## config.mk

```make
export PLATFORM = ihp-sg13g2
export DESIGN_NAME = step_pulse_counter
export DESIGN_NICKNAME = d
export VERILOG_FILES = /design/src/rtl/step_rx_pkg.sv /design/src/rtl/step_input_filter.sv /design/src/rtl/step_pulse_counter.sv
export SDC_FILE = /design/constraint.sdc
export NUM_CORES = 1
export LEC_CHECK = 0
export BUFFER_PORTS_ARGS = -buffer_cell sg13g2_buf_2
export CAP_MARGIN = 15
export CORE_ASPECT_RATIO = 0.6
export CORE_MARGIN = 20
export CORE_UTILIZATION = 36
export DETAILED_ROUTE_END_ITERATION = 10
export PLACE_DENSITY = 0.56
export REMOVE_ABC_BUFFERS = 1
export SETUP_SLACK_MARGIN = 0.5
export SYNTH_ARGS = -nofsm -noshare
export SYNTH_HDL_FRONTEND = slang
export SYNTH_SLANG_ARGS = --single-unit
```

## constraint.sdc

```tcl
create_clock -name clk -period 3.8 [get_ports clk]
set_input_delay 0.19 -clock clk [delete_from_list [all_inputs] [get_ports clk]]
set_output_delay 0.19 -clock clk [all_outputs]
set_load 0.03 [all_outputs]
```

## src/rtl/step_rx_pkg.sv

```systemverilog
// Shared types and defaults for the STEP/DIR receive path (step_pulse_counter).
package step_rx_pkg;

  localparam int POS_W                  = 32;
  localparam int DEFAULT_FILTER_LEN     = 4;
  localparam int DEFAULT_TIMEOUT_CYCLES = 4000;

  typedef enum logic [1:0] {
    ST_IDLE     = 2'd0,
    ST_COUNTING = 2'd1,
    ST_DONE     = 2'd2
  } rx_state_e;

  function automatic logic [POS_W-1:0] sat_inc(input logic [POS_W-1:0] v);
    return (v == '1) ? v : v + POS_W'(1);
  endfunction

endpackage

```

## src/rtl/step_input_filter.sv

```systemverilog
// Two-flop synchronizer followed by a glitch filter: the output follows the
// synchronized input only after it has held a new value for FILTER_LEN cycles.
module step_input_filter
  import step_rx_pkg::*;
#(
  parameter int FILTER_LEN = DEFAULT_FILTER_LEN
) (
  input  logic clk,
  input  logic rst,
  input  logic din,
  output logic dout
);

  localparam int CNT_W = (FILTER_LEN > 1) ? $clog2(FILTER_LEN) : 1;
  localparam logic [CNT_W-1:0] CNT_MAX = CNT_W'(FILTER_LEN - 1);

  logic             sync1_q, sync1_d;
  logic             sync2_q, sync2_d;
  logic             filt_q,  filt_d;
  logic [CNT_W-1:0] cnt_q,   cnt_d;

  always_comb begin
    // NOTE: every signal gets a default first so no path leaves it unassigned (no latch).
    sync1_d = din;
    sync2_d = sync1_q;
    filt_d  = filt_q;
    cnt_d   = '0;
    if (sync2_q != filt_q) begin
      if (cnt_q == CNT_MAX) begin
        filt_d = sync2_q;
      end else begin
        cnt_d = cnt_q + CNT_W'(1);
      end
    end
  end

  // NOTE: sequential state uses non-blocking assignments so all flops update together.
  always_ff @(posedge clk) begin
    if (rst) begin
      sync1_q <= 1'b0;
      sync2_q <= 1'b0;
      filt_q  <= 1'b0;
      cnt_q   <= '0;
    end else begin
      sync1_q <= sync1_d;
      sync2_q <= sync2_d;
      filt_q  <= filt_d;
      cnt_q   <= cnt_d;
    end
  end

  assign dout = filt_q;

endmodule

```

## src/rtl/step_pulse_counter.sv

```systemverilog
// STEP/DIR receiver: position, armed step count, idle timeout, and an optional
// step-period measurement enabled by defining STEP_RX_PERIOD_EN.
module step_pulse_counter
  import step_rx_pkg::*;
#(
  parameter int FILTER_LEN     = DEFAULT_FILTER_LEN,
  parameter int TIMEOUT_CYCLES = DEFAULT_TIMEOUT_CYCLES
) (
  input  logic              clk,
  input  logic              rst,
  input  logic              step_in,
  input  logic              dir_in,
  input  logic              clear,
  input  logic              arm,
  input  logic [POS_W-1:0]  target,
  output logic [POS_W-1:0]  position,
  output logic [POS_W-1:0]  step_count,
  output logic              step_strobe,
  output logic              done,
  output logic              idle,
  output logic [POS_W-1:0]  period,
  output logic              period_valid
);

  localparam int TIMER_W = $clog2(TIMEOUT_CYCLES + 1);
  localparam logic [TIMER_W-1:0] TIMER_MAX = TIMER_W'(TIMEOUT_CYCLES);

  logic step_f;
  logic dir_f;
  logic rise;
  logic accept;

  step_input_filter #(.FILTER_LEN(FILTER_LEN)) u_step_filter (
    .clk  (clk),
    .rst  (rst),
    .din  (step_in),
    .dout (step_f)
  );

  step_input_filter #(.FILTER_LEN(FILTER_LEN)) u_dir_filter (
    .clk  (clk),
    .rst  (rst),
    .din  (dir_in),
    .dout (dir_f)
  );

  rx_state_e          state_q,     state_d;
  logic [POS_W-1:0]   target_q,    target_d;
  logic [POS_W-1:0]   position_q,  position_d;
  logic [POS_W-1:0]   count_q,     count_d;
  logic               strobe_q,    strobe_d;
  logic               step_prev_q, step_prev_d;
  logic [TIMER_W-1:0] timer_q,     timer_d;
  logic [POS_W-1:0]   count_inc;

  // A step coincident with clear is dropped entirely.
  assign rise      = step_f & ~step_prev_q;
  assign accept    = rise & ~clear;
  assign count_inc = sat_inc(count_q);

  always_comb begin
    state_d     = state_q;
    target_d    = target_q;
    position_d  = position_q;
    count_d     = count_q;
    step_prev_d = step_f;
    strobe_d    = accept;
    timer_d     = timer_q;

    if (accept) begin
      position_d = dir_f ? position_q + POS_W'(1) : position_q - POS_W'(1);
    end

    unique case (state_q)
      ST_IDLE: ;
      ST_COUNTING: begin
        if (accept) begin
          count_d = count_inc;
          if (count_inc == target_q) begin
            state_d = ST_DONE;
          end
        end
      end
      ST_DONE: begin
        if (accept) begin
          count_d = count_inc;
        end
      end
      default: state_d = ST_IDLE;
    endcase

    // Arm restarts the count but still counts a coincident step.
    if (arm) begin
      target_d = target;
      count_d  = rise ? POS_W'(1) : '0;
      state_d  = (target == count_d) ? ST_DONE : ST_COUNTING;
    end

    if (clear) begin
      state_d    = ST_IDLE;
      position_d = '0;
      count_d    = '0;
    end

    if (accept) begin
      timer_d = '0;
    end else if (timer_q != TIMER_MAX) begin
      timer_d = timer_q + TIMER_W'(1);
    end
  end

  // NOTE: reset is synchronous and active-high, sampled only on the clock edge.
  always_ff @(posedge clk) begin
    if (rst) begin
      state_q     <= ST_IDLE;
      target_q    <= '0;
      position_q  <= '0;
      count_q     <= '0;
      strobe_q    <= 1'b0;
      step_prev_q <= 1'b0;
      timer_q     <= TIMER_MAX;
    end else begin
      state_q     <= state_d;
      target_q    <= target_d;
      position_q  <= position_d;
      count_q     <= count_d;
      strobe_q    <= strobe_d;
      step_prev_q <= step_prev_d;
      timer_q     <= timer_d;
    end
  end

  assign position    = position_q;
  assign step_count  = count_q;
  assign step_strobe = strobe_q;
  assign done        = (state_q == ST_DONE);
  assign idle        = (timer_q == TIMER_MAX);

`ifdef STEP_RX_PERIOD_EN
  logic [POS_W-1:0] per_cnt_q, per_cnt_d;
  logic [POS_W-1:0] period_q,  period_d;
  logic             seen_q,    seen_d;
  logic             valid_q,   valid_d;

  always_comb begin
    per_cnt_d = sat_inc(per_cnt_q);
    period_d  = period_q;
    seen_d    = seen_q;
    valid_d   = valid_q;
    if (accept) begin
      period_d  = sat_inc(per_cnt_q);
      per_cnt_d = '0;
      seen_d    = 1'b1;
      valid_d   = seen_q;
    end
    if (clear) begin
      per_cnt_d = '0;
      period_d  = '0;
      seen_d    = 1'b0;
      valid_d   = 1'b0;
    end
  end

  always_ff @(posedge clk) begin
    if (rst) begin
      per_cnt_q <= '0;
      period_q  <= '0;
      seen_q    <= 1'b0;
      valid_q   <= 1'b0;
    end else begin
      per_cnt_q <= per_cnt_d;
      period_q  <= period_d;
      seen_q    <= seen_d;
      valid_q   <= valid_d;
    end
  end

  assign period       = period_q;
  assign period_valid = valid_q;
`else
  assign period       = '0;
  assign period_valid = 1'b0;
`endif

endmodule
```

# Word level (Yosys, flattened, before mapping)

Index checks and enable logic that the tools add are counted.

Bits in registers: 122
Bits in latches: 0
RAM bits: 0
Memory bits (read-only): 0
Input port bits: 38
Output and inout bits: 100
Word-level logic and storage cells: 69
Memories: 0

Add/sub/neg operators: 6
Multipliers: 0
Div/mod/pow operators: 0
Order comparisons: 0
Equal/unequal tests: 14
Shift-type cells: 0
Mux-type cells: 13
Bitwise logic cells: 6
Reduce and logical (&&, ||, !) cells: 14

Operators with widths:

| kind                                                                  | count |
|---|---|
| 32-bit two-way mux                                                    | 5 |
| 32-bit by 1-bit adder with 32-bit output (second input constant)      | 2 |
| 32-bit by 1-bit == test with 1-bit output                             | 1 |
| 32-bit == test                                                        | 1 |
| 32-bit == test (second input constant)                                | 1 |
| 32-bit by 1-bit subtractor with 32-bit output (second input constant) | 1 |
| 12-bit two-way mux                                                    | 2 |
| 12-bit by 1-bit adder with 12-bit output (second input constant)      | 1 |
| 12-bit == test (second input constant)                                | 1 |
| 12-bit != test (second input constant)                                | 1 |
| 2-bit two-way mux                                                     | 4 |
| 2-bit OR reduction                                                    | 4 |
| 2-bit == test (second input constant)                                 | 3 |
| 3-bit != test (second input constant)                                 | 2 |
| 2-bit AND reduction                                                   | 3 |
| 2-bit nonzero test                                                    | 3 |
| 3-bit OR reduction                                                    | 2 |
| 2-bit by 1-bit adder with 2-bit output (second input constant)        | 2 |
| 1-bit inverter                                                        | 4 |
| 2-bit case mux with 2 select lines                                    | 1 |
| 3-bit AND reduction                                                   | 1 |
| 1-bit AND                                                             | 2 |
| 2-bit by 1-bit == test with 1-bit output (second input constant)      | 1 |
| 2-bit zero test                                                       | 1 |
| other kinds (3)                                                       | 4 |

# Depth between registers and ports, before layout

Gate-level depths: netlist of the first run.

Depth in word-level cells: 7
Mapped depth: 14
Depth with buffers taken out: 9

# Cells and area by module

From an unflattened synthesis of the first run, not the netlist that was laid out.

Cell total of the unflattened synthesis: 1044
Area, all modules: 15031.9 um^2

By module, submodules not included:

| module             | times used | cells each | area an instance (um^2) | sequential area each (um^2) |
|---|---|---|---|---|
| step_pulse_counter | 1          | 1012       | 14331.5                 | 5486.7 |
| step_input_filter  | 2          | 16         | 350.2                   | 244.9 |

# Worst setup path after synthesis of the first run

Ideal clock, no wire load.

Path kind: register to register
Start point: reg count_q[2], in the netlist step_count[2]
End point: reg state_q[0]
Setup time: 119 ps
Arrival time: 1984 ps
Data required time: 3681 ps
Slack: 1697 ps
Stages on the path, launching flop included: 13
Path buffers: 3
Clock period less this slack: 2103 ps
Path through: dfrbpq_1 -> buf_4 -> and4_1 -> buf_8 -> nand3_1 -> buf_2 -> nor4_1 -> mux2_1 -> nor4_1 -> and4_1 -> and4_1 -> nand4_1 -> a21o_1

Longest elaborated chain between the ends: 5
Elaborated cells on any way between the ends: 6
Classes of those cells: add/sub (1); eq/ne (3); mux (1); reduce/logical (1)

Ends and longest elaborated chain:

| item                                                                       | line                      | RTL |
|---|---|---|
| start, declared                                                            | step_pulse_counter.sv:50  | `logic [POS_W-1:0] count_q, count_d;` |
| start signal, assigned                                                     | step_pulse_counter.sv:126 | `count_q <= count_d;` |
| 32-bit by 1-bit adder with 32-bit output or 32-bit == test (tied branches) | step_rx_pkg.sv:15         | `return (v == '1) ? v : v + POS_W'(1);` |
| 32-bit two-way mux *                                                       | step_rx_pkg.sv:15         |  |
| 32-bit == test *                                                           | step_pulse_counter.sv:79  | `if (count_inc == target_q) begin` |
| 3-bit != test (no line) *                                                  | -                         |  |
| 3-bit AND reduction (no line) *                                            | -                         |  |
| end signal, assigned                                                       | step_pulse_counter.sv:123 | `state_q <= state_d;` |
| end, declared                                                              | step_pulse_counter.sv:47  | `rx_state_e state_q, state_d;` |

Every way passes the cells marked *; elsewhere a longest branch is shown, timed or not.
A chain may end at the register's enable or synchronous reset.

# Worst setup path after layout of the first run

Same ends and word-level chain as after synthesis.

==> out/qor.csv, run 1 <==
metric;value;unit
TAP cells;0;
Arrival @ worst endpoint;2.84;ns
Placed Instances;1212;
Placer Congestion;0.531;
Max Cap Viol;0;
Post-CTS Setup Bufs;0;
Setup Skew;0.00990;ns
Syn Inst Count;1012;
final setup fails;0;
clk slew on worst S/H paths;0.02;ns
Worst slew margin;83.6;%
top-count cell post-synth;dfrbpq_1;
Core ar.;39400;um2
Yosys warnings;1;
Netlist Area Pre-Place;14700;um2
GRT Overall Usage;8.16;%
Clk Latency, worst-skew pair;0.37;ns
DPL Wire Length;29.6;mm
Synth area leaders;dfrbpq_1, a21oi_1, nor2_1;
placed cell areas;16100;um2
Util after Layout;45.9;%
failing checks;max-fanout violations;
IO buf count;104;
post-layout net count;1325;
vias in the first global route;8018;
Root Buffer;buf_8;
Die Y;197;um
worst vdd ir;0.00359;V
placement row count;40;
Top Ports;138;
drt wl/cell;28.5;um
Yosys cell types;35;
Non-Filler Instances;1291;
setup tns final;0;ns
hold crit path type;input port to register;
ANT nets after route;0;
synthesized area per cell;14.6;um2
CP Max Fanout;8;
CTS tree;done;
vias;7476;
clock tree sinks;122;
reg2reg setup slack;1.21;ns
die area;59200;um2
Leak Pwr;1420;nW
final WL;36.8;mm
Yosys top cell by area;dfrbpq_1;
H-tree depth;5;
FF+latch count, synth;122;
Post-synth top cells;dfrbpq_1, nor2_1, a21oi_1;
Area Growth Syn to Fin;22.7;%
First-pass DRT Iterations;4;
Main synth FF type;dfrbpq_1;
GRT overflow;0;
pwr dens;205;nW/um2
Final Hold Fails;0;
crit path launch type;register;
fraction of layout cells with a size suffix above 1;12.7;%
fmax;386;MHz
post-synthesis sequential area ratio;40.6;%
period utilization;68.2;%
status;finished, violations left;
DR DRC count;0;
max-fanout violation count;1;
initial antenna violation count;0;
crit path kind;register to register;
Setup crit end kind;register;
first-pass GRT wire length;55.2;mm
Starting Density;37.4;%
Synth top area share;40.6;%
Antenna Cells;0;
Req. time, crit path;4.05;ns
fillcell total;2419;
Vias/cell;5.79;
worst-margin pin slew;0.411;ns
max-slew violation count;0;
TritonCTS buffer count;49;
clock tree buffer depth;3;
initial DRC count;387;
RSZ-0062 raised after global routing;false;
design area;18100;um2
post-route minimum period;2.59;ns
Die W;301;um
largest net degree at the start of global routing;17;
==> path summary, 6_finish.rpt <==
path,from,end,depth (start not counted)
max,step_count[2],state_q[0],10
min,target[17],target_q[17],3
max reg2reg,step_count[2],state_q[0],10
min reg2reg,u_dir_filter.sync1_q,u_dir_filter.sync2_q,1
==> what timing repair did <==
item,in CTS,in global routing
gates resized for setup,0,0
hold endpoints to repair,21,3
hold buffers,21,3
==> power breakdown <==
group	switching (W)	internal, W	total, W
sequential	0.0000228	0.00177	0.00179
combinational	0.0000973	0.0000651	0.000162
clock	0.000509	0.00125	0.00176
==> kinds of logic (layout without fill, tap and decap cells) <==
kind of cell | after synthesis | after routing | synth area share (%)
AO/OA/AOI/OAI | 175 | 175 | 11.7
XOR/XNOR | 75 | 75 | 7.39
buffers and inverters | 147 | 273 | 8.49
flip-flops | 122 | 122 | 40.6
multiplexers | 17 | 17 | 2.09
other | 2 | 155 | 0.0986
AND/OR/NAND/NOR | 474 | 474 | 29.7
==> through the flow <==
step	hold WS, ns	worst slack [ns]	power (W)
global route	0.00108	1.06	0.00382
floorplan	0.243	1.56	0.00188
CTS	0.000252	1.27	0.00373
detailed placement	0.250	1.29	0.00195
global placement	0.250	1.42	0.00195
finish	0.0237	1.21	0.00371
==> area by class of cell <==
class	instances	area [um2]	share of cell area (%)
multi-input cells	741	7480	41.4
clock buffers	49	1500	8.32
clock inverters	6	32.7	0.181
tie cells	155	1120	6.22
flip-flops and latches	122	5980	33.1
inverters	21	114	0.632
repair buffers	197	1840	10.2
==> critical path: stages, from the launching register on <==
cell and delay (ns):
dfrbpq_1 0.28, and4_1 0.27, buf_1 0.17, nand3_1 0.28, nor4_1 0.31, mux2_1 0.22
nor4_1 0.22, and4_1 0.21, and4_1 0.18, nand4_1 0.18, a21o_1 0.15
==> registers in the layout, summed over array words and instances (netlist names), 2 cells and up <==
register / flops
position: 32
u_dir_filter.cnt_q: 2
timer_q: 12
step_count: 32
target_q: 32
state_q: 2
u_step_filter.cnt_q: 2
==> cells in the final DEF (no fill, tap or decap), types with 13 or more instances in the layout <==
| cell | count |
|---|---|
| a21o_1 | 13 |
| a21oi_1 | 99 |
| and2_1 | 26 |
| and3_1 | 13 |
| and4_1 | 16 |
| buf_1 | 69 |
| buf_16 | 16 |
| buf_2 | 104 |
| buf_8 | 33 |
| dfrbpq_1 | 122 |
| dlygate4sd3_1 | 24 |
| inv_1 | 27 |
| mux2_1 | 17 |
| nand2_1 | 76 |
| nand2b_1 | 50 |
| nand3_1 | 47 |
| nand4_1 | 20 |
| nor2_1 | 107 |
| nor3_1 | 45 |
| nor4_1 | 24 |
| o21ai_1 | 40 |
| tiehi | 122 |
| tielo | 33 |
| xnor2_1 | 49 |
| xor2_1 | 26 |
==> metal layers <==
layer   GRT usage [%]  wire length [um]  up-vias
Metal1              -                 -     3927
Metal2           16.0             16300     3406
Metal3           16.4             19700      128
Metal4              0               581       15
Metal5              0               188        -
Power figures use the tool's default switching activity.
==> run 2: changes to the inputs <==
clock period = 2.5 ns   (was 3.8 ns; I/O delays follow)
==> run 2 against run 1 <==
Effect of this change: the flow still finishes with violations (max-fanout violations); sequential share of layout area fell by 1.7 points; worst setup slack got worse by 0.89 ns; register-to-register slack worse by 0.89 ns; count of clock-buffer cells in the layout did not move; via count increased by 6.2%; die area unchanged; combinational power rose by 61%; power increased by 53%; global-route usage increased by 0.30 points; first-iteration DRC count down 15%; cell count is 7.4% higher; critical path depth is 10 higher; critical path type unchanged; largest cell class unchanged.
==> out/qor.csv, run 2 (synthesis results as in run 1) <==
metric;value;unit;change
status;finished, violations left;;
failing checks;max-fanout violations;;
multi-input logic area;7590;um2;+1.5%
DR DRC count;0;;unchanged
worst vdd ir;0.0177;V;+390%
Worst Reg-to-Reg Cells;20;;+10
cell breakdown of the critical path;and4_2 -> buf_8 -> nand3_1 -> nor4_2 -> buf_1 -> buf_2 -> buf_2 -> buf_1 -> buf_2 -> buf_1 -> buf_1 -> buf_1 -> buf_2 -> buf_1 -> buf_1 -> buf_1 -> buf_1 -> buf_2 -> o21ai_1 -> a221oi_1;;
GRT overflow;0;;unchanged
Reg area;6010;um2;+0.58%
largest net degree at the start of global routing;17;;unchanged
commonest non-fill, non-tap cell in the layout;buf_1;;
post-layout net count;1420;;+7.2%
Non-Filler Instances;1386;;+7.4%
most used cell, CP;buf_1;;
vias in the first global route;8343;;+4.1%
final setup fails;0;;unchanged
Tot Pwr;0.00566;W;+53%
setup tns final;0;ns;unchanged
most frequent cells in the layout;buf_1, tiehi, buf_2;;
CP Max Fanout;6;;-2
Placed Instances;1219;;+0.58%
Starting Density;37.4;%;unchanged
clock tree sinks;122;;unchanged
clock tree buffer depth;3;;unchanged
NetSw;0.000965;W;+53%
die area;59200;um2;unchanged
Die W;301;um;unchanged
fillcell total;2394;;-1.0%
drt wl/cell;27.8;um;-2.4%
first-pass GRT wire length;57.8;mm;+4.7%
initial antenna violation count;0;;unchanged
max-fanout violation count;1;;unchanged
Top Ports;138;;unchanged
Area Growth Syn to Fin;30.1;%;
worst-margin pin slew;0.347;ns;-0.0645 ns
Worst slew margin;86.2;%;+2.6 points
hold crit path type;input port to register;;
max-slew violation count;0;;unchanged
clock network power share;47.4;%;about the same
H-tree depth;5;;unchanged
final WL;38.5;mm;+4.7%
IO buf count;104;;unchanged
initial DRC count;329;;-15%
Leak Pwr;1360;nW;-4.0%
Final Hold Fails;0;;unchanged
CTS tree;done;;
Worst path slowest cell;and4_2;;
ANT nets after route;0;;unchanged
Worst Hold Depth;4;;+1
Antenna Cells;0;;unchanged
placement row count;40;;unchanged
crit path kind;register to register;;
Arrival @ worst endpoint;2.42;ns;-0.42 ns
vias;7940;;+6.2%
Clk Latency, worst-skew pair;0.38;ns;about the same
clk slew on worst S/H paths;0.03;ns;about the same
Root Buffer;buf_8;;
Core ar.;39400;um2;unchanged
Setup crit end kind;register;;
fmax;458;MHz;+19%
fraction of layout cells with a size suffix above 1;16.6;%;+3.9 points
Logic pwr share;4.6;%;+0.2 points
Req. time, crit path;2.74;ns;-1.31 ns
TritonCTS buffer count;49;;unchanged
Pint;0.00470;W;+52%
crit-path max cell delay;0.23;ns;-0.08 ns
Vias/cell;5.73;;-1.1%
sequential share of power;48.0;%;-0.2 points
switching share of power;17.0;%;+0.081 points
Die Y;197;um;unchanged
post-route minimum period;2.18;ns;-0.408 ns
First-pass DRT Iterations;4;;unchanged
Placer Congestion;0.534;;+0.62%
pwr dens;296;nW/um2;+44%
RSZ-0062 raised after global routing;true;;
Max Cap Viol;0;;unchanged
Setup Skew;0.0105;ns;+0.000576 ns
DPL Wire Length;29.4;mm;-0.71%
GRT Overall Usage;8.46;%;+0.30 points
period utilization;87.4;%;+19 points
crit path launch type;register;;
TAP cells;0;;unchanged
[run 2: final cells by class]
cell class / count / area share, %
sequential: 122 / 31.4
tie: 155 / 5.87
multi-input combinational: 741 / 39.6
inverter: 21 / 0.597
timing repair buffer: 292 / 14.5
clock inverter: 6 / 0.170
clock buffer: 49 / 7.85
[run 2: final timing paths]
check | start | end | slack, ns
setup reg to reg | step_count[2] | step_count[29] | 0.32
hold reg to reg | u_dir_filter.sync1_q | u_dir_filter.sync2_q | 0.25
hold / removal | clear | position[29] | 0.07
setup / recovery | step_count[2] | step_count[29] | 0.32
[run 2: critical path, delay by kind of cell, from the launching register on]
kind            cells  cell delay, ns
compound gates      2            0.22
flops               1            0.21
buf+inv            15            1.11
simple gates        3            0.51
[run 2: what timing repair did]
item	CTS	global route
pin swaps	26	30
resized for setup	31	27
setup endpoints to repair	2	15
endpoints found under the hold margin	36	0
hold buffers	40	0
setup buffers	45	27
cloned	0	0
[run 2: layer usage]
metal | GRT usage (%) | wire length, um
Metal4 | 0.188 | 966
Metal3 | 16.5 | 20200
Metal2 | 17.0 | 17300
Metal5 | 0.0815 | 96
[run 2: power by group through the flow]
| stage | clock network, W | logic [W] | registers [W] |
|---|---|---|---|
| after global routing | 0.00282 | 0.000290 | 0.00272 |
| after detailed placement | 0 | 0.000216 | 0.00274 |
| after global placement | 0 | 0.000216 | 0.00274 |
| final | 0.00268 | 0.000261 | 0.00272 |
| after floorplan | 0 | 0.000139 | 0.00272 |
| after CTS | 0.00272 | 0.000255 | 0.00272 |
[run 2: through the flow]
stage / setup slack [ns] / area, um2 / hold slack, ns / util, %
6_report: 0.316 / 19200 / 0.0665 / 48.6
5_1_grt: 0.232 / 19200 / 0.0738 / 48.6
2_1_floorplan: 0.257 / 14700 / 0.178 / -
4_1_cts: 0.501 / 18800 / 0.0539 / 47.7
3_3_place_gp: 0.277 / 16200 / 0.249 / 41.1
3_5_place_dp: 0.231 / 16200 / 0.250 / 41.1
